This run uses the IHP SG13G2 PDK with a modified .lib file. The gates' delay, capacitance and power values were changed, so the results differ from those of the original IHP SG13G2. The other PDK files (.lef, .gds, wire RC) are unchanged.

## src/rtl/falafel_req_arbiter.sv

```systemverilog
// Round-robin front end that shares one falafel allocator core between NUM_REQ requesters.
// One command is in flight at a time; a watchdog turns a hung core operation into an error response.
module falafel_req_arbiter #(
  parameter int NUM_REQ     = 4,
  parameter int DATA_W      = 64,
  parameter int TIMEOUT_CYC = 4096
) (
  input  logic                      clk_i,
  input  logic                      rst_ni,
  input  logic [NUM_REQ-1:0]        req_valid_i,
  output logic [NUM_REQ-1:0]        req_ready_o,
  input  logic [NUM_REQ-1:0]        req_is_alloc_i,
  input  logic [NUM_REQ*DATA_W-1:0] req_size_i,
  input  logic [NUM_REQ*DATA_W-1:0] req_addr_i,
  output logic [NUM_REQ-1:0]        rsp_valid_o,
  output logic [DATA_W-1:0]         rsp_addr_o,
  output logic                      rsp_ok_o,
  output logic                      core_req_valid_o,
  input  logic                      core_ready_i,
  output logic                      core_is_alloc_o,
  output logic [DATA_W-1:0]         core_size_o,
  output logic [DATA_W-1:0]         core_addr_o,
  input  logic                      core_done_i,
  input  logic [DATA_W-1:0]         core_rsp_addr_i,
  input  logic                      core_rsp_ok_i,
  output logic                      busy_o,
  output logic                      timeout_o
);

  localparam int IDX_W = (NUM_REQ > 1) ? $clog2(NUM_REQ) : 1;
  localparam int WD_W  = $clog2(TIMEOUT_CYC) + 1;
  localparam logic [WD_W-1:0]  WD_LAST  = WD_W'(TIMEOUT_CYC - 1);
  localparam logic [IDX_W-1:0] IDX_LAST = IDX_W'(NUM_REQ - 1);

  typedef enum logic [2:0] {IDLE, ISSUE, WAIT_DONE, RESPOND, DRAIN} state_t;

  state_t             state;
  logic [IDX_W-1:0]   rr_ptr;
  logic [IDX_W-1:0]   grant_q;
  logic               is_alloc_q;
  logic [DATA_W-1:0]  size_q;
  logic [DATA_W-1:0]  addr_q;
  logic [DATA_W-1:0]  rsp_addr_q;
  logic               rsp_ok_q;
  logic [WD_W-1:0]    wdog;
  logic               drain_first;
  logic               timeout_q;

  logic               grant_vld;
  logic [IDX_W-1:0]   grant_idx;
  logic [IDX_W-1:0]   cand;
  logic [IDX_W-1:0]   rr_next;
  logic [NUM_REQ-1:0] grant_oh;
  logic               rsp_fire;

  // Scan downwards so the lowest offset from rr_ptr is the last (winning) assignment.
  always_comb begin
    grant_vld = 1'b0;
    grant_idx = '0;
    cand      = '0;
    for (int i = NUM_REQ - 1; i >= 0; i--) begin
      cand = IDX_W'((int'(rr_ptr) + i) % NUM_REQ);
      if (req_valid_i[cand]) begin
        grant_vld = 1'b1;
        grant_idx = cand;
      end
    end
  end

  assign grant_oh = NUM_REQ'(1) << grant_idx;
  assign rr_next  = (grant_idx == IDX_LAST) ? '0 : grant_idx + 1'b1;

  always_ff @(posedge clk_i or negedge rst_ni) begin
    if (!rst_ni) begin
      state       <= IDLE;
      rr_ptr      <= '0;
      grant_q     <= '0;
      is_alloc_q  <= 1'b0;
      size_q      <= '0;
      addr_q      <= '0;
      rsp_addr_q  <= '0;
      rsp_ok_q    <= 1'b0;
      wdog        <= '0;
      drain_first <= 1'b0;
      timeout_q   <= 1'b0;
    end else begin
      case (state)
        IDLE: begin
          if (grant_vld) begin
            grant_q    <= grant_idx;
            is_alloc_q <= req_is_alloc_i[grant_idx];
            size_q     <= req_size_i[int'(grant_idx)*DATA_W +: DATA_W];
            addr_q     <= req_addr_i[int'(grant_idx)*DATA_W +: DATA_W];
            rr_ptr     <= rr_next;
            state      <= ISSUE;
          end
        end
        ISSUE: begin
          if (core_ready_i) begin
            wdog  <= '0;
            state <= WAIT_DONE;
          end
        end
        WAIT_DONE: begin
          if (core_done_i) begin
            rsp_addr_q <= is_alloc_q ? core_rsp_addr_i : '0;
            rsp_ok_q   <= core_rsp_ok_i;
            state      <= RESPOND;
          end else if (wdog >= WD_LAST) begin
            rsp_addr_q  <= '0;
            rsp_ok_q    <= 1'b0;
            timeout_q   <= 1'b1;
            drain_first <= 1'b1;
            state       <= DRAIN;
          end else if (wdog != '1) begin
            wdog <= wdog + 1'b1;
          end
        end
        RESPOND: state <= IDLE;
        DRAIN: begin
          // The error pulse has gone out; the late completion is swallowed here.
          drain_first <= 1'b0;
          if (core_done_i) state <= IDLE;
        end
        default: state <= IDLE;
      endcase
    end
  end

  assign rsp_fire         = (state == RESPOND) || ((state == DRAIN) && drain_first);
  assign req_ready_o      = ((state == IDLE) && grant_vld && rst_ni) ? grant_oh : '0;
  assign rsp_valid_o      = rsp_fire ? (NUM_REQ'(1) << grant_q) : '0;
  assign rsp_addr_o       = rsp_fire ? rsp_addr_q : '0;
  assign rsp_ok_o         = rsp_fire && rsp_ok_q;
  assign core_req_valid_o = (state == ISSUE);
  assign core_is_alloc_o  = is_alloc_q;
  assign core_size_o      = size_q;
  assign core_addr_o      = addr_q;
  assign busy_o           = (state != IDLE);
  assign timeout_o        = timeout_q;

endmodule

```

## config.mk

```make
export PLATFORM = ihp-sg13g2
export DESIGN_NAME = falafel_req_arbiter
export DESIGN_NICKNAME = d
export VERILOG_FILES = /design/src/rtl/falafel_req_arbiter.sv
export SDC_FILE = /design/constraint.sdc
export NUM_CORES = 1
export LEC_CHECK = 0
export ABC_AREA = 1
export BUFFER_PORTS_ARGS = -buffer_cell sg13g2_buf_4
export CORE_MARGIN = 20
export CORE_UTILIZATION = 44
export CTS_CLUSTER_DIAMETER = 120
export DETAILED_ROUTE_END_ITERATION = 8
export HOLD_SLACK_MARGIN = 0.15
export LIB_FILES = /design/modified/sg13g2_stdcell_typ_1p20V_25C.lib
export PLACE_DENSITY = 0.9
export SYNTH_ARGS = -nofsm -noshare
export SYNTH_HDL_FRONTEND = slang
export SYNTH_SLANG_ARGS = --single-unit
```

## constraint.sdc

```tcl
create_clock -name clk_i -period 1.2 [get_ports clk_i]
set_clock_uncertainty 0.15 [all_clocks]
set_input_delay 0.06 -clock clk_i [delete_from_list [all_inputs] [get_ports clk_i]]
set_output_delay 0.06 -clock clk_i [all_outputs]
set_load 0.02 [all_outputs]
```

## ihp-sg13g2_excerpts/config.mk

```make
# Excerpt of ihp-sg13g2/config.mk
# A value set with ?= is a default, which the design's own settings replace.
export DONT_USE_CELLS += \
sg13g2_lgcp_1 \
sg13g2_sighold \
sg13g2_slgcp_1 \
sg13g2_dfrbp_2
export IO_PLACER_V ?= Metal2
export IO_PLACER_H ?= Metal3
export MIN_ROUTING_LAYER    ?= Metal2
export MAX_ROUTING_LAYER    ?= Metal5
```

## ihp-sg13g2_excerpts/tech.lef

```lef
# Excerpt of ihp-sg13g2/lef/sg13g2_tech.lef
LAYER Metal2
  TYPE ROUTING ;
  DIRECTION VERTICAL ;
  PITCH 0.48 ;
  WIDTH 0.20 ;
END Metal2
LAYER Metal3
  TYPE ROUTING ;
  DIRECTION HORIZONTAL ;
  PITCH 0.42 ;
  WIDTH 0.20 ;
END Metal3
LAYER Metal4
  TYPE ROUTING ;
  DIRECTION VERTICAL ;
  PITCH 0.48 ;
  WIDTH 0.20 ;
END Metal4
LAYER Metal5
  TYPE ROUTING ;
  DIRECTION HORIZONTAL ;
  PITCH 0.42 ;
  WIDTH 0.20 ;
END Metal5
# Excerpt of ihp-sg13g2/lef/sg13g2_stdcell.lef
SITE CoreSite
  CLASS CORE ;
  SIZE 0.48 BY 3.78 ;
END CoreSite
```

## ihp-sg13g2_excerpts/setRC.tcl

```tcl
# Excerpt of ihp-sg13g2/setRC.tcl
# Resistance in kohm and capacitance in pF, per um of wire. Final timing uses extracted values instead.
set_layer_rc -layer Metal2 -resistance 2.53519E-03 -capacitance 1.69121E-04
set_layer_rc -layer Metal3 -resistance 1.54329E-03 -capacitance 1.82832E-04
set_layer_rc -layer Metal4 -resistance 6.31424E-04 -capacitance 1.66454E-04
set_layer_rc -layer Metal5 -resistance 6.84051E-04 -capacitance 8.57431E-05
set_wire_rc -signal -resistance 2.07259E-03 -capacitance 1.73072E-04
set_wire_rc -clock -resistance 2.48603E-03 -capacitance 1.44812E-04
```

## ihp-sg13g2_excerpts/modified/cells.lib

```liberty
/* modified .lib: these are not the original PDK's values */
/* An excerpt, not the whole library; the values are the modified ones that the flow read. Cells:
   for some kinds of gate, the type with the most total area after synthesis of the first run. It
   also covers part of the worst setup path after synthesis of the first run. Some of that path's
   arcs have their delay table, with only the index points near the path's slews and loads. The
   other tables are samples, cut to their first index points. Other cells, attributes and tables are
   omitted. */
/* /design/modified/sg13g2_stdcell_typ_1p20V_25C.lib (modified) */
library (sg13g2_stdcell_typ_1p20V_25C) {
  delay_model : table_lookup;
  capacitive_load_unit (1,pf);
  leakage_power_unit : "1pW";
  time_unit : "1ns";
  voltage_unit : "1V";
  nom_voltage : 1.2;
  power_lut_template (POWER_7x7ds1) {
    variable_1 : input_transition_time;
    variable_2 : total_output_net_capacitance;
  }
  lu_table_template (TIMING_DELAY_7x7ds1) {
    variable_1 : input_net_transition;
    variable_2 : total_output_net_capacitance;
  }
  power_lut_template (passive_POWER_7x1ds1) {
    variable_1 : input_transition_time;
  }
  cell (sg13g2_a21oi_1) {
    area : 9.072;
    cell_leakage_power : 159.123;
    pin (Y) {
      direction : "output";
      function : "!((A1*A2)+B1)";
      max_capacitance : 0.3;
      timing () {
        related_pin : "A1";
        timing_sense : negative_unate;
        timing_type : combinational;
        cell_rise (TIMING_DELAY_7x7ds1) {
          index_1 ("0.0186, 0.0966, 0.174");
          index_2 ("0.001, 0.0234");
          values ( \
            "0.0351826, 0.134027", \
            "0.0544859, 0.158371", \
            "0.0650524, 0.178839" \
          );
        }
      }
      internal_power () {
        related_pin : "B1";
        rise_power (POWER_7x7ds1) {
          index_1 ("0.0186, 0.0966");
          index_2 ("0.001, 0.0234, 0.039");
          values ( \
            "0.00200635, 0.00240666, 0.00236973", \
            "0.00195317, 0.00218401, 0.00222698" \
          );
        }
      }
    }
    pin (A1) {
      direction : "input";
      capacitance : 0.00283308;
    }
    pin (A2) {
      direction : "input";
      capacitance : 0.00286652;
    }
    pin (B1) {
      direction : "input";
      capacitance : 0.00270559;
    }
  }
  cell (sg13g2_buf_8) {
    area : 23.5872;
    cell_leakage_power : 838.155;
    pin (X) {
      direction : "output";
      function : "A";
      max_capacitance : 2.4;
      timing () {
        related_pin : "A";
        timing_sense : positive_unate;
        timing_type : combinational;
        cell_rise (TIMING_DELAY_7x7ds1) {
          index_1 ("0.0186, 0.0966");
          index_2 ("0.001, 0.1872");
          values ( \
            "0.0486072, 0.111979", \
            "0.0815003, 0.145895" \
          );
        }
      }
    }
    pin (A) {
      direction : "input";
      capacitance : 0.00985065;
    }
  }
  cell (sg13g2_dfrbpq_1) {
    area : 48.9888;
    cell_leakage_power : 576.883;
    pin (Q) {
      direction : "output";
      function : "IQ";
      max_capacitance : 0.3;
      timing () {
        related_pin : "CLK";
        timing_sense : non_unate;
        timing_type : rising_edge;
        cell_rise (TIMING_DELAY_7x7ds1) {
          index_1 ("0.0186, 0.0966, 0.174");
          index_2 ("0.001, 0.0234");
          values ( \
            "0.0984766, 0.13958", \
            "0.122146, 0.163612", \
            "0.138318, 0.179707" \
          );
        }
      }
    }
    pin (CLK) {
      direction : "input";
      capacitance : 0.00354519;
      internal_power () {
        rise_power (passive_POWER_7x1ds1) {
          index_1 ("0.0186, 0.0966, 0.174");
          values ( \
            "0.0106049, 0.0102341, 0.0102594" \
          );
        }
      }
    }
    pin (D) {
      direction : "input";
      capacitance : 0.00181711;
    }
    pin (RESET_B) {
      direction : "input";
      capacitance : 0.00651092;
    }
    ff (IQ,IQN) {
      clear : "RESET_B'";
      clocked_on : "CLK";
      next_state : "D";
    }
  }
  cell (sg13g2_inv_1) {
    area : 5.4432;
    cell_leakage_power : 69.3035;
    pin (Y) {
      direction : "output";
      function : "!(A)";
      max_capacitance : 0.3;
      timing () {
        related_pin : "A";
        timing_sense : negative_unate;
        timing_type : combinational;
        cell_rise (TIMING_DELAY_7x7ds1) {
          index_1 ("0.0186, 0.0966, 0.174");
          index_2 ("0.001, 0.0234");
          values ( \
            "0.0133671, 0.055183", \
            "0.0258917, 0.0827964", \
            "0.0321485, 0.10467" \
          );
        }
      }
    }
    pin (A) {
      direction : "input";
      capacitance : 0.0026954;
    }
  }
  cell (sg13g2_nand2_1) {
    area : 7.2576;
    cell_leakage_power : 89.3702;
    pin (Y) {
      direction : "output";
      function : "!(A*B)";
      max_capacitance : 0.3;
    }
    pin (A) {
      direction : "input";
      capacitance : 0.00369399;
    }
    pin (B) {
      direction : "input";
      capacitance : 0.00381199;
    }
  }
  cell (sg13g2_nand2_2) {
    area : 10.8864;
    pin (Y) {
      direction : "output";
      function : "!(A*B)";
      max_capacitance : 0.6;
      timing () {
        related_pin : "A";
        timing_sense : negative_unate;
        timing_type : combinational;
        cell_fall (TIMING_DELAY_7x7ds1) {
          index_1 ("0.0966, 0.174");
          index_2 ("0.001, 0.0468");
          values ( \
            "0.0423379, 0.1478", \
            "0.0525997, 0.179083" \
          );
        }
      }
    }
    pin (A) {
      direction : "input";
      capacitance : 0.00715727;
    }
    pin (B) {
      direction : "input";
      capacitance : 0.00731281;
    }
  }
  cell (sg13g2_nor2b_1) {
    area : 9.072;
    cell_leakage_power : 97.6935;
    pin (Y) {
      direction : "output";
      function : "!(A+!B_N)";
      max_capacitance : 0.3;
      internal_power () {
        related_pin : "B_N";
        rise_power (POWER_7x7ds1) {
          index_1 ("0.0186, 0.0966, 0.174");
          index_2 ("0.001, 0.0234, 0.039");
          values ( \
            "0.00331804, 0.00344523, 0.00343615", \
            "0.00324227, 0.00340508, 0.00347632", \
            "0.00321691, 0.00336645, 0.00337164" \
          );
        }
      }
    }
    pin (A) {
      direction : "input";
      capacitance : 0.00277731;
    }
    pin (B_N) {
      direction : "input";
      capacitance : 0.00215263;
    }
  }
  cell (sg13g2_nor3_2) {
    area : 16.3296;
    pin (Y) {
      direction : "output";
      function : "!(A+B+C)";
      max_capacitance : 0.6;
      timing () {
        related_pin : "C";
        timing_sense : negative_unate;
        timing_type : combinational;
        cell_rise (TIMING_DELAY_7x7ds1) {
          index_1 ("0.0186, 0.0966");
          index_2 ("0.001, 0.0468");
          values ( \
            "0.0305566, 0.167327", \
            "0.0458881, 0.186674" \
          );
        }
      }
    }
    pin (A) {
      direction : "input";
      capacitance : 0.00547171;
    }
    pin (B) {
      direction : "input";
      capacitance : 0.00546421;
    }
    pin (C) {
      direction : "input";
      capacitance : 0.00529326;
    }
  }
  cell (sg13g2_o21ai_1) {
    area : 9.072;
    cell_leakage_power : 100.046;
    pin (Y) {
      direction : "output";
      function : "!((A1+A2)*B1)";
      max_capacitance : 0.3;
      timing () {
        related_pin : "A1";
        timing_sense : negative_unate;
        timing_type : combinational;
        cell_rise (TIMING_DELAY_7x7ds1) {
          index_1 ("0.0186, 0.0966");
          index_2 ("0.001, 0.0234");
          values ( \
            "0.0414417, 0.138649", \
            "0.0591159, 0.15874" \
          );
        }
      }
    }
    pin (A1) {
      direction : "input";
      capacitance : 0.00451788;
    }
    pin (A2) {
      direction : "input";
      capacitance : 0.0044764;
    }
    pin (B1) {
      direction : "input";
      capacitance : 0.0043009;
    }
  }
  cell (sg13g2_xnor2_1) {
    area : 14.5152;
    cell_leakage_power : 218.139;
    pin (Y) {
      direction : "output";
      function : "!(A^B)";
      max_capacitance : 0.3;
      timing () {
        related_pin : "A";
        timing_sense : non_unate;
        timing_type : combinational;
        cell_rise (TIMING_DELAY_7x7ds1) {
          index_1 ("0.0186, 0.0966, 0.174");
          index_2 ("0.001, 0.0234");
          values ( \
            "0.0462367, 0.158453", \
            "0.0696471, 0.185796", \
            "0.0841901, 0.209412" \
          );
        }
      }
    }
    pin (A) {
      direction : "input";
      capacitance : 0.00640884;
    }
    pin (B) {
      direction : "input";
      capacitance : 0.00580067;
    }
  }
}
```

(results with the modified .lib)
* Use of the excerpt's cells after synthesis of the first run
** Cells by type
- dfrbpq_1 :: number 216, total area 10581.6 µm²
- nor2b_1 :: number 459, total area 4164.0 µm²
- a21oi_1 :: number 194, total area 1760.0 µm²
- nand2_1 :: number 127, total area 921.7 µm²
- inv_1 :: number 126, total area 685.8 µm²
- buf_8 :: number 19, total area 448.2 µm²
- nand2_2 :: number 4, total area 43.5 µm²
- nor3_2 :: number 1, total area 16.3 µm²
- xnor2_1 :: number 1, total area 14.5 µm²
- o21ai_1 :: number 1, total area 9.1 µm²
- types not in the excerpt (17) :: number 852, total area 7486.2 µm²
- total :: number 2000, total area 26131.0 µm²

* Cell delays on the worst setup path before layout of the first run
Ideal clock, no wire load.
** Launch
- Path kind :: register to register
- Launch clock arrival :: 0.0000 ns
** Arcs
- dfrbpq_1 :: arc CLK to Q, transitions rise to rise, slew at the input 0.0000 ns, load 0.0100 pF, cell delay 0.1093 ns
- buf_8 :: arc A to X, transitions rise to rise, slew at the input 0.0326 ns, load 0.0191 pF, cell delay 0.0607 ns
- nand2_2 :: arc B to Y, transitions rise to fall, slew at the input 0.0206 ns, load 0.0141 pF, cell delay 0.0547 ns
- nor4_2 :: arc D to Y, transitions fall to rise, slew at the input 0.0504 ns, load 0.0130 pF, cell delay 0.0956 ns
- nand2_2 :: arc A to Y, transitions rise to fall, slew at the input 0.1127 ns, load 0.0131 pF, cell delay 0.0735 ns
- nor4_2 :: arc D to Y, transitions fall to rise, slew at the input 0.0572 ns, load 0.0130 pF, cell delay 0.0971 ns
- nand2_2 :: arc A to Y, transitions rise to fall, slew at the input 0.1131 ns, load 0.0105 pF, cell delay 0.0673 ns
- nor3_2 :: arc C to Y, transitions fall to rise, slew at the input 0.0512 ns, load 0.0112 pF, cell delay 0.0679 ns
- nor2b_2 :: arc A to Y, transitions rise to fall, slew at the input 0.0724 ns, load 0.0079 pF, cell delay 0.0295 ns
- nor2b_2 :: arc A to Y, transitions fall to rise, slew at the input 0.0199 ns, load 0.0100 pF, cell delay 0.0382 ns
- buf_8 :: arc A to X, transitions rise to rise, slew at the input 0.0396 ns, load 0.0298 pF, cell delay 0.0673 ns
- nor2_2 :: arc B to Y, transitions rise to fall, slew at the input 0.0254 ns, load 0.0193 pF, cell delay 0.0301 ns
- buf_16 :: arc A to X, transitions fall to fall, slew at the input 0.0266 ns, load 0.1265 pF, cell delay 0.0777 ns
- buf_16 :: arc A to X, transitions fall to fall, slew at the input 0.0344 ns, load 0.0518 pF, cell delay 0.0693 ns
- nor2_2 :: arc B to Y, transitions fall to rise, slew at the input 0.0227 ns, load 0.0028 pF, cell delay 0.0250 ns
- nor2_1 :: arc B to Y, transitions rise to fall, slew at the input 0.0203 ns, load 0.0018 pF, cell delay 0.0161 ns
** At the end point
- Arrival :: 0.9793 ns
- Required time :: 0.9768 ns
- Slack :: -0.0025 ns

(results with the modified .lib)
==> results of run 1 <==
per-stage QoR:
step / TNS [ns] / instances
detailed placement: -18.87 / 2974
CTS: -18.37 / 3658
global placement: -8.88 / 2973
floorplan: -0.152 / 2000
logic make-up after synthesis:
logic type      Yosys count  synth area share (%)
flops                   216                  40.5
xor+xnor                  1                0.0555
compound gates          198                  6.92
simple gates           1313                  42.5
buf+inv                 272                  10.1
synth_stat cells (all sizes together):
cell,n
buf,143
dfrbpq,216
a221oi,1
xnor2,1
nand3b,1
nor2,481
a22oi,1
a21oi,195
nor2b,461
o21ai,1
nor3,235
inv,129
nor4,3
nand2,131
nand3,1
what timing repair did:
item                                    in CTS
resized for setup                          237
setup buffers                               44
pin swaps                                   40
endpoints found under the setup margin     238
endpoints found under the hold margin      362
hold buffers                               610
==> flow_summary.json, run 1 <==
{
  "synth.largest_area_cell": "dfrbpq_1",
  "synth_seq_cells": 216,
  "yosysUniqueCellTypes": 27,
  "firstError": "[ERROR DPL-0038] Utilization greater than 100%, impossible to legalize",
  "gp_congestion": 0.703,
  "die_h_um": 284,
  "row_count": 63,
  "hpwlAfterDp_um": 90600,
  "cts-root-buf": "buf_8",
  "status": "stopped before the end",
  "syn-cell-area_sq_um": 26100,
  "pin_count": 794,
  "die_w_um": 284,
  "ys_warn_count": 1,
  "dpl_cell_area_sq_um": 39500,
  "h-tree-depth": 2,
  "grt_max_degree": 9,
  "io_buffer_count": 793,
  "synth_nets": 2589,
  "worstEndpointGrtRepair": "req_ready_o[1]",
  "start_util_pct": 45.1,
  "syn_inst": 2000,
  "cts_sinks": 216,
  "cts_max_path_buffers": 3,
  "cts_buffers": 33,
  "syn_area_per_cell_sq_um": 13.1,
  "synth_top_area_share_pct": 40.5,
  "pre_cts_ws_ns": -0.182,
  "worstEpCategory": "primary output",
  "yosysSeqAreaShare_pct": 40.5,
  "stop_stage": "global routing (5_1_grt)",
  "synth_area_leaders": "dfrbpq_1 (40%), nor2b_1 (16%), nor2_1 (12%), nor3_1 (8.1%), a21oi_1 (6.7%)"
}
==> inputs of run 2 (changes only) <==
CORE_UTILIZATION = 40   (was 44)
CTS_CLUSTER_DIAMETER = not set   (was 120)
HOLD_SLACK_MARGIN = not set   (was 0.15)
PLACE_DENSITY = not set   (was 0.9)
PLACE_DENSITY_LB_ADDON = 0.15   (was not set)
clock period = 1.6 ns   (was 1.2 ns; I/O delays follow)
(results with the modified .lib)
==> run 2 against run 1 <==
Net effect: the flow now finishes without violations; area after synthesis stayed put; synthesized cell count stayed put.
==> flow_summary.json, run 2 <==
{
  "setup_tns_ns": 0,
  "grt_pass1_vias": 21600,
  "start_util_pct": 41.0,
  "cts-root-buf": "buf_8",
  "post-route-cell-area_sq_um": 49100,
  "cts_tree": "built",
  "max_stage_delay_ns": 0.34,
  "grt_usage_pct": 18.5,
  "worstSetupEndpointType": "register",
  "layout-drive-gt1-share_pct": 28.4,
  "relSlewSlack_pct": 88.9,
  "yosysMostFrequentCell": "nor2b_1",
  "maxSlewViolCount": 0,
  "worst_slew_pin_slew_ns": 0.278,
  "swShare_pct": 47.2,
  "syn-cell-area_sq_um": 26100,
  "worstSetupStartpointType": "register",
  "design_power_total_uw": 35900,
  "ys_warn_count": 1,
  "grt_setup_unrepaired": "true",
  "synth_area_leaders": "dfrbpq_1 (40%), nor2b_1 (16%), nor2_1 (12%), nor3_1 (8.1%), a21oi_1 (6.7%)",
  "antenna_found_initial": 0,
  "clkPwrFrac_pct": 9.6,
  "fin_crit_sh_pct": 96.8,
  "routed_wl_um": 132000,
  "nets": 4127,
  "p_comb_share_pct": 56.7,
  "cp.arrival_ns": 1.60,
  "internal-power_uw": 18900,
  "gp_congestion": 0.671,
  "finalCriticalPeriod_ns": 1.55,
  "finalHoldViolations": 0,
  "die_area_sq_um": 87400,
  "yosysSeqAreaShare_pct": 40.5,
  "final_cell_mix": "buf_4 (811), dlygate4sd3_1 (581), nor2b_1 (456), nor2_1 (411), nor3_1 (229)",
  "setup_viol": 0,
  "h-tree-depth": 2,
  "yosysUniqueCellTypes": 27,
  "synth_top_area_share_pct": 40.5,
  "viasPerCell": 6.13,
  "p_leak_uw": 1.97,
  "syn_inst": 2000,
  "crit_buf_inv": 6,
  "grt_max_degree": 9,
  "fillers": 2278,
  "required_ns": 1.65,
  "drt_pass1_iterations": 5,
  "grt-ovfl-total": 0,
  "mostFrequentLayoutCell": "buf_4",
  "fmax_ghz": 0.646,
  "drc": 0,
  "drv_fanout": 0,
  "row_count": 66,
  "cellPowerDensity_nw_per_um2": 730,
  "synthTopCellsByCount": "nor2b_1 (459), nor2_1 (417), nor3_1 (234)",
  "syn_area_per_cell_sq_um": 13.1,
  "cts_max_path_buffers": 3,
  "dpl_cell_area_sq_um": 38000,
  "wl_per_cell_um": 37.4,
  "fin_util_pct": 77.1,
  "coreArea_sq_um": 63700,
  "min_path_type": "reg2reg",
  "seq_power_share_pct": 33.7,
  "synth.largest_area_cell": "dfrbpq_1",
  "maxCapViolCount": 0,
  "hold_path_startpoint": "wdog[12]",
  "synth_seq_cells": 216,
  "cts_sinks": 216,
  "synthFlopType": "dfrbpq_1",
  "tapCellCount": 0,
  "vias": 21700,
  "grt_pass1_wl_um": 181000,
  "r2r_start": "rr_ptr[0]",
  "cpLargestDelayFamily": "buffers and inverters",
  "worstSkewPairLatency_ns": 0.27,
  "syn2layout_area_growth_pct": 88.1,
  "crit_fanout": 8,
  "synth_nets": 2589,
  "drt_iter0_markers": 2138,
  "switchingPower_uw": 17000,
  "pin_count": 794,
  "path_cells": "buf_2 > a21oi_2 > a21oi_2 > inv_1 > nor2_1 > nor2_1 > nor2_2 > nor2_2 > inv_4 > buf_8 > buf_4 > nor2b_2 > nor3_2 > dlygate4sd3_1 > a21oi_2",
  "hpwlAfterDp_um": 88600,
  "die_w_um": 296,
  "peakVddDrop_uv": 11600,
  "startpoint": "rr_ptr[0]",
  "die_h_um": 296,
  "slowest_stage": "dlygate4sd3_1",
  "clk_pin_slew_ns": 0.03,
  "io_buffer_count": 793,
  "cts_buffers": 32,
  "drt.antenna.violating_nets": 0,
  "antenna_cells": 0,
  "path_class": "reg2reg",
  "worst_path_most_repeated_cell": "a21oi_2",
  "status": "finished, final reports clean"
}
run 2: cell counts after synthesis:
Identical to the previous run, type by type.
run 2: area by class of cell:
cell class,instances,area [sq um],area share (%)
Timing Repair Buffer,1647,23400,47.7
Multi-Input combinational cell,1512,13000,26.5
Sequential cell,216,10600,21.5
Clock buffer,33,1390,2.82
Inverter,129,724,1.47
run 2: logic make-up after synthesis:
logic type | synth area share [%]
xor gates and xnor gates | 0.0555
AOI/OAI and AO/OA | 6.92
buffers and inverters | 10.1
and+or+nand+nor | 42.5
DFF | 40.5
run 2: layer usage:
metal   global-route usage [%]  wire length [um]  up-vias
Metal1                       -                 -     9520
Metal2                    42.9             58900    10300
Metal3                    27.9             54500     1748
Metal4                    4.56             17000      103
Metal5                   0.583              1740        -
run 2: worst paths after layout:
kind / endpoint / slack (ns) / cells past startpoint
max reg2reg: core_size_o[16] / 0.05 / 15
min in group asynchronous: core_addr_o[53] / 0.19 / 2
max: core_size_o[16] / 0.05 / 15
min reg2reg: wdog[12] / 0.03 / 2
max in group asynchronous: rsp_addr_q[17] / 0.47 / 6
min: wdog[12] / 0.03 / 2
run 2: timing repair:
action,4_1_cts,5_1_grt
endpoints found under the setup margin,4,23
pin swaps,0,5
gates resized for setup,6,48
hold endpoints to repair,216,2
setup buffers,0,7
hold buffers,580,3
run 2: power groups by stage:
| stage | logic (uW) | registers, uW | clock network [uW] |
|---|---|---|---|
| global placement | 16900 | 11900 | 0 |
| finish | 20300 | 12100 | 3460 |
| floorplan | 9590 | 12500 | 0 |
| global route | 21700 | 12300 | 3630 |
| CTS | 18200 | 12000 | 3410 |
| detailed placement | 17300 | 12000 | 0 |
run 2: metrics by stage:
step                setup WS (ns)  hold WS, ns  cells
global route              -0.0224       0.0374   3537
CTS                       0.00229       0.0256   3529
floorplan                   0.397     -0.00888   2000
finish                     0.0510       0.0298   3537
detailed placement          0.107       0.0255   2916
global placement            0.177       0.0185   2916
run 2: worst reg2reg max path, stage delays in order (launching register included):
cell           delay, ns
dfrbpq_2            0.15
buf_2               0.08
a21oi_2             0.06
a21oi_2             0.06
inv_1               0.04
nor2_1              0.04
nor2_1              0.03
nor2_2              0.10
nor2_2              0.05
inv_4               0.05
buf_8               0.09
buf_4               0.09
nor2b_2             0.03
nor3_2              0.07
dlygate4sd3_1       0.34
a21oi_2             0.05
Power figures use the tool's default switching activity.
==> inputs of run 3 (changes only) <==
CORE_UTILIZATION = 49   (was 40)
(results with the modified .lib)
==> run 3 against run 2 <==
Net effect: the run now ends with negative setup slack unresolved; worst hold slack got worse by 0.013 ns; worst setup slack got worse by 0.19 ns; non-clock buffer count rose by 16; register-to-register slack got worse by 0.19 ns; core utilization rose by 17 points; clock power rose by 5%; global-route usage rose by 7.5 points; clock-buffer cell count did not move; sequential share of layout area fell by 0.063 points; largest cell class unchanged; largest power group unchanged; highest routed layer unchanged.
==> flow_summary.json, run 3 (same netlist as run 2, synthesis figures left out) <==
{
  "status": "complete, but fails checks",
  "violations": "negative setup slack",
  "crit_fanout": 8,
  "drt-metal2-wl_um": 63100,
  "row_count": 60,
  "worstSetupEndpointType": "register",
  "maxSlewViolCount": 0,
  "tapCellCount": 0,
  "setup_slack_ns": -0.138,
  "pre_cts_ws_ns": -0.236,
  "cts_buffers": 32,
  "drt_iter0_markers": 3486,
  "finalCriticalPeriod_ns": 1.74,
  "routed_wl_um": 165000,
  "grt_pass1_wl_um": 208000,
  "start_util_pct": 50.0,
  "hold_slack_ns": 0.0169,
  "final_cell_mix": "buf_4 (810), dlygate4sd3_1 (592), nor2b_1 (455), nor2_1 (411), nor3_1 (230)",
  "hpwlAfterDp_um": 87900,
  "cts_tree": "built",
  "setup_viol": 142,
  "wl_metal3_um": 62500,
  "drt_pass1_iterations": 5,
  "worst_slew_pin_slew_ns": 0.345,
  "cts-root-buf": "buf_8",
  "design_power_total_uw": 39100,
  "cts_sinks": 216,
  "fin_util_pct": 94.3,
  "antenna_found_initial": 0,
  "die_area_sq_um": 73400,
  "worstSetupStartpointType": "register",
  "min_path_type": "in2reg",
  "drt.antenna.violating_nets": 0,
  "fillers": 886,
  "routed-wl-metal4_um": 35500,
  "max_stage_delay_ns": 0.15,
  "syn2layout_area_growth_pct": 88.6,
  "io_buffer_count": 793,
  "relSlewSlack_pct": 86.2,
  "path_class": "reg2reg",
  "layout-drive-gt1-share_pct": 28.1,
  "slowest_stage": "dfrbpq_2",
  "peakVddDrop_uv": 13300,
  "clk_pin_slew_ns": 0.03,
  "grt_usage_pct": 26.0,
  "p_leak_uw": 1.07,
  "die_h_um": 271,
  "maxCapViolCount": 0,
  "pin_count": 794,
  "fmax_ghz": 0.575,
  "viasPerCell": 7.13,
  "cts_max_path_buffers": 3,
  "grt-ovfl-total": 0,
  "required_ns": 1.66,
  "fin_crit_sh_pct": 109,
  "finalHoldViolations": 0,
  "mostFrequentLayoutCell": "buf_4",
  "wl_per_cell_um": 46.4,
  "drv_fanout": 0,
  "worstSkewPairLatency_ns": 0.28,
  "drc": 0,
  "die_w_um": 271,
  "cellPowerDensity_nw_per_um2": 792,
  "top_layer_used": "Metal5",
  "layout.cells.non_filler": 3553,
  "nets": 4143,
  "h-tree-depth": 2,
  "dp.cells": 2914,
  "grt_pass1_vias": 23200,
  "grt_max_degree": 9,
  "antenna_cells": 0,
  "coreArea_sq_um": 52300,
  "gp_congestion": 0.699,
  "crit_buf_inv": 5,
  "path_cells": "buf_8 > xnor2_1 > nor2b_2 > nor3_1 > a21oi_2 > buf_1 > nor2_2 > inv_2 > buf_2 > buf_4 > nor2b_1 > nor2_1 > nand2_1 > nor2b_1 > nor2_1",
  "vias": 25300,
  "cpLargestDelayFamily": "simple AND/OR/NAND/NOR gates",
  "cp.arrival_ns": 1.79
}
## run 3: changes by cell type in the layout (fill, tap and decap cells not counted), moves of 2 or more
cell / change
a21oi_2: -2
buf_1: +9
a21oi_1: +2
buf_8: -4
dlygate4sd3_1: +11
inv_2: +2
## run 3: path summary, 6_finish.rpt
kind	start	endpoint	slack (ns)	cells past startpoint
worst max-delay path	rr_ptr[0]	core_size_o[35]	-0.14	15
worst min-delay path	req_valid_i[0]	core_addr_o[8]	0.02	5
worst max register to register	rr_ptr[0]	core_size_o[35]	-0.14	15
worst min register to register	wdog[12]	wdog[12]	0.03	2
max in group asynchronous	rst_ni	core_size_o[1]	0.42	4
min in group asynchronous	rst_ni	core_addr_o[30]	0.19	2
## run 3: report_power, final
part / switching, uW / internal (uW) / total, uW
Combinational: 16600 / 6330 / 22900
Clock: 2040 / 1580 / 3620
Sequential: 1600 / 10900 / 12500
Total: 20300 / 18800 / 39100
## run 3: worst reg2reg max path, stage delays in order, from the launching register on
cell and delay (ns):
dfrbpq_2 0.15, buf_8 0.07, xnor2_1 0.12, nor2b_2 0.12, nor3_1 0.05, a21oi_2 0.10
buf_1 0.12, nor2_2 0.04, inv_2 0.05, buf_2 0.14, buf_4 0.15, nor2b_1 0.04
nor2_1 0.13, nand2_1 0.10, nor2b_1 0.09, nor2_1 0.05
## run 3: repair_timing
action | in CTS | in global routing
endpoints found under the setup margin | 91 | 139
pin swaps | 1 | 7
hold endpoints to repair | 227 | 4
resized for setup | 13 | 50
hold buffers | 589 | 7
setup buffers | 3 | 13
gates cloned | 0 | 0
## run 3: metal layers
| layer | global-route usage, % | vias up |
|---|---|---|
| Metal5 | 0.955 | - |
| Metal3 | 36.7 | 3525 |
| Metal2 | 59.7 | 11900 |
| Metal4 | 10.4 | 366 |
| Metal1 | - | 9542 |
## run 3: final cells by class
class	instances	area [sq um]	area share [%]
clock buffer	33	1390	2.82
inverter	129	722	1.47
sequential	216	10600	21.5
multi-input combinational	1512	13000	26.4
timing repair buffer	1663	23600	47.9
## run 3: metrics by stage
stage          area [sq um]  TNS (ns)
3_5_place_dp          37900     -6.21
4_1_cts               48900         0
2_1_floorplan         26100         0
3_3_place_gp          37800         0
6_report              49300     -5.85
5_1_grt               49300    -11.47
==> inputs of run 4 (changes only) <==
SKIP_CTS_REPAIR_TIMING = 1   (was not set)
(results with the modified .lib)
==> run 4 against run 3 <==
Net effect: the flow still finishes with violations (negative setup slack); sequential power about the same; cell count down 0.14%; critical path depth up 1; non-clock buffer count down 8; critical path type unchanged; largest power group unchanged; sequential share of layout area up 0.094 points.
==> flow_summary.json, run 4 (same netlist as run 2, synthesis figures left out) <==
{
  "status": "complete, but fails checks",
  "violations": "negative setup slack",
  "swShare_pct": 51.4,
  "worstSetupStartpointType": "register",
  "vias": 25100,
  "drt.antenna.violating_nets": 0,
  "worst_slew_pin_slew_ns": 0.345,
  "layout-drive-gt1-share_pct": 27.5,
  "setup_slack_ns": -0.260,
  "io_buffer_count": 793,
  "cp.arrival_ns": 1.89,
  "fin_util_pct": 93.9,
  "final_cell_mix": "buf_4 (801), dlygate4sd3_1 (590), nor2b_1 (458), nor2_1 (413), nor3_1 (233)",
  "mostFrequentLayoutCell": "buf_4",
  "fillers": 924,
  "peakVddDrop_uv": 26800,
  "hold_slack_ns": 0.00823,
  "row_count": 60,
  "tapCellCount": 0,
  "internal-power_uw": 18600,
  "required_ns": 1.63,
  "r2r_start": "rr_ptr[0]",
  "drv_fanout": 0,
  "min_path_type": "in2reg",
  "hpwlAfterDp_um": 87900,
  "wl_per_cell_um": 44.8,
  "cellPowerDensity_nw_per_um2": 781,
  "antenna_found_initial": 3,
  "maxCapViolCount": 0,
  "h-tree-depth": 2,
  "coreArea_sq_um": 52300,
  "worstSetupEndpointType": "register",
  "startpoint": "rr_ptr[0]",
  "drt_pass1_iterations": 5,
  "grt-ovfl-total": 0,
  "nets": 4135,
  "drc": 0,
  "die_h_um": 271,
  "routed_wl_um": 159000,
  "grt_pass1_wl_um": 142000,
  "p_leak_uw": 1.08,
  "setup_viol": 96,
  "syn2layout_area_growth_pct": 87.8,
  "cts_tree": "built",
  "maxSlewViolCount": 0,
  "relSlewSlack_pct": 86.3,
  "fin_crit_sh_pct": 116,
  "switchingPower_uw": 19700,
  "cts_max_path_buffers": 3,
  "finalCriticalPeriod_ns": 1.86,
  "cts-root-buf": "buf_8",
  "gp_congestion": 0.699,
  "clkPwrFrac_pct": 9.3,
  "seq_power_share_pct": 32.5,
  "crit_fanout": 8,
  "grt_max_degree": 9,
  "die_w_um": 271,
  "grt_pass1_vias": 17500,
  "finalHoldViolations": 0,
  "hold_path_startpoint": "req_valid_i[1]",
  "start_util_pct": 50.0,
  "drt_iter0_markers": 3274,
  "path_class": "reg2reg",
  "cts_buffers": 32,
  "p_comb_share_pct": 58.3,
  "clk_pin_slew_ns": 0.03,
  "grt_usage_pct": 17.5,
  "pin_count": 794,
  "viasPerCell": 7.07,
  "setup_tns_ns": -6.40,
  "die_area_sq_um": 73400,
  "worstSkewPairLatency_ns": 0.28,
  "fmax_ghz": 0.538,
  "cts_sinks": 216
}
## run 4: final timing paths
path,slack (ns),to,cells past startpoint
min in group asynchronous,0.18,core_addr_o[30],2
max in group asynchronous,0.43,core_size_o[31],4
worst max-delay path,-0.26,core_size_o[29],16
worst min register to register,0.03,wdog[12],2
worst max register to register,-0.26,core_size_o[29],16
worst min-delay path,0.008,core_addr_o[2],5
## run 4: power groups by stage
stage | Combinational (uW) | Clock [uW] | Sequential [uW]
6_report | 22300 | 3550 | 12400
5_1_grt | 23000 | 3630 | 12500
4_1_cts | 17200 | 3380 | 12000
3_5_place_dp | 17100 | 0 | 12000
3_3_place_gp | 16500 | 0 | 11900
2_1_floorplan | 9590 | 0 | 12500
## run 4: critical path: stages (launching register included)
cell      delay (ns)
dfrbpq_2        0.14
inv_2           0.05
nor2_1          0.05
nor3_1          0.08
a21oi_1         0.06
nor3_2          0.09
nor2_1          0.04
nor2_1          0.05
nor2_2          0.06
buf_1           0.08
nor2_2          0.05
buf_2           0.14
buf_1           0.19
buf_1           0.22
a21oi_1         0.14
nor2b_1         0.09
nor2_1          0.09
## run 4: metal layers
layer	wire (um)	vias to the layer above	global-route usage (%)
Metal1	-	9536	-
Metal2	62400	11900	40.4
Metal3	61700	3297	29.4
Metal4	31500	354	1.49
Metal5	3550	-	0.0329
## run 4: area by class of cell
type	count	area (sq um)	area share [%]
inverter	129	722	1.47
clock buffer	33	1390	2.83
multi-input combinational	1512	13000	26.4
timing repair buffer	1655	23400	47.7
sequential	216	10600	21.6
antenna	3	16.3	0.0333
## run 4: metrics by stage
step / instance area (sq um) / setup WS [ns] / total power (uW) / instances
floorplan: 26100 / 0.397 / 22100 / 2000
global placement: 37800 / 0.0586 / 28400 / 2912
detailed placement: 37900 / -0.236 / 29100 / 2914
CTS: 39200 / -0.278 / 32500 / 2947
global route: 49100 / -0.269 / 39100 / 3548
finish: 49100 / -0.260 / 38300 / 3548
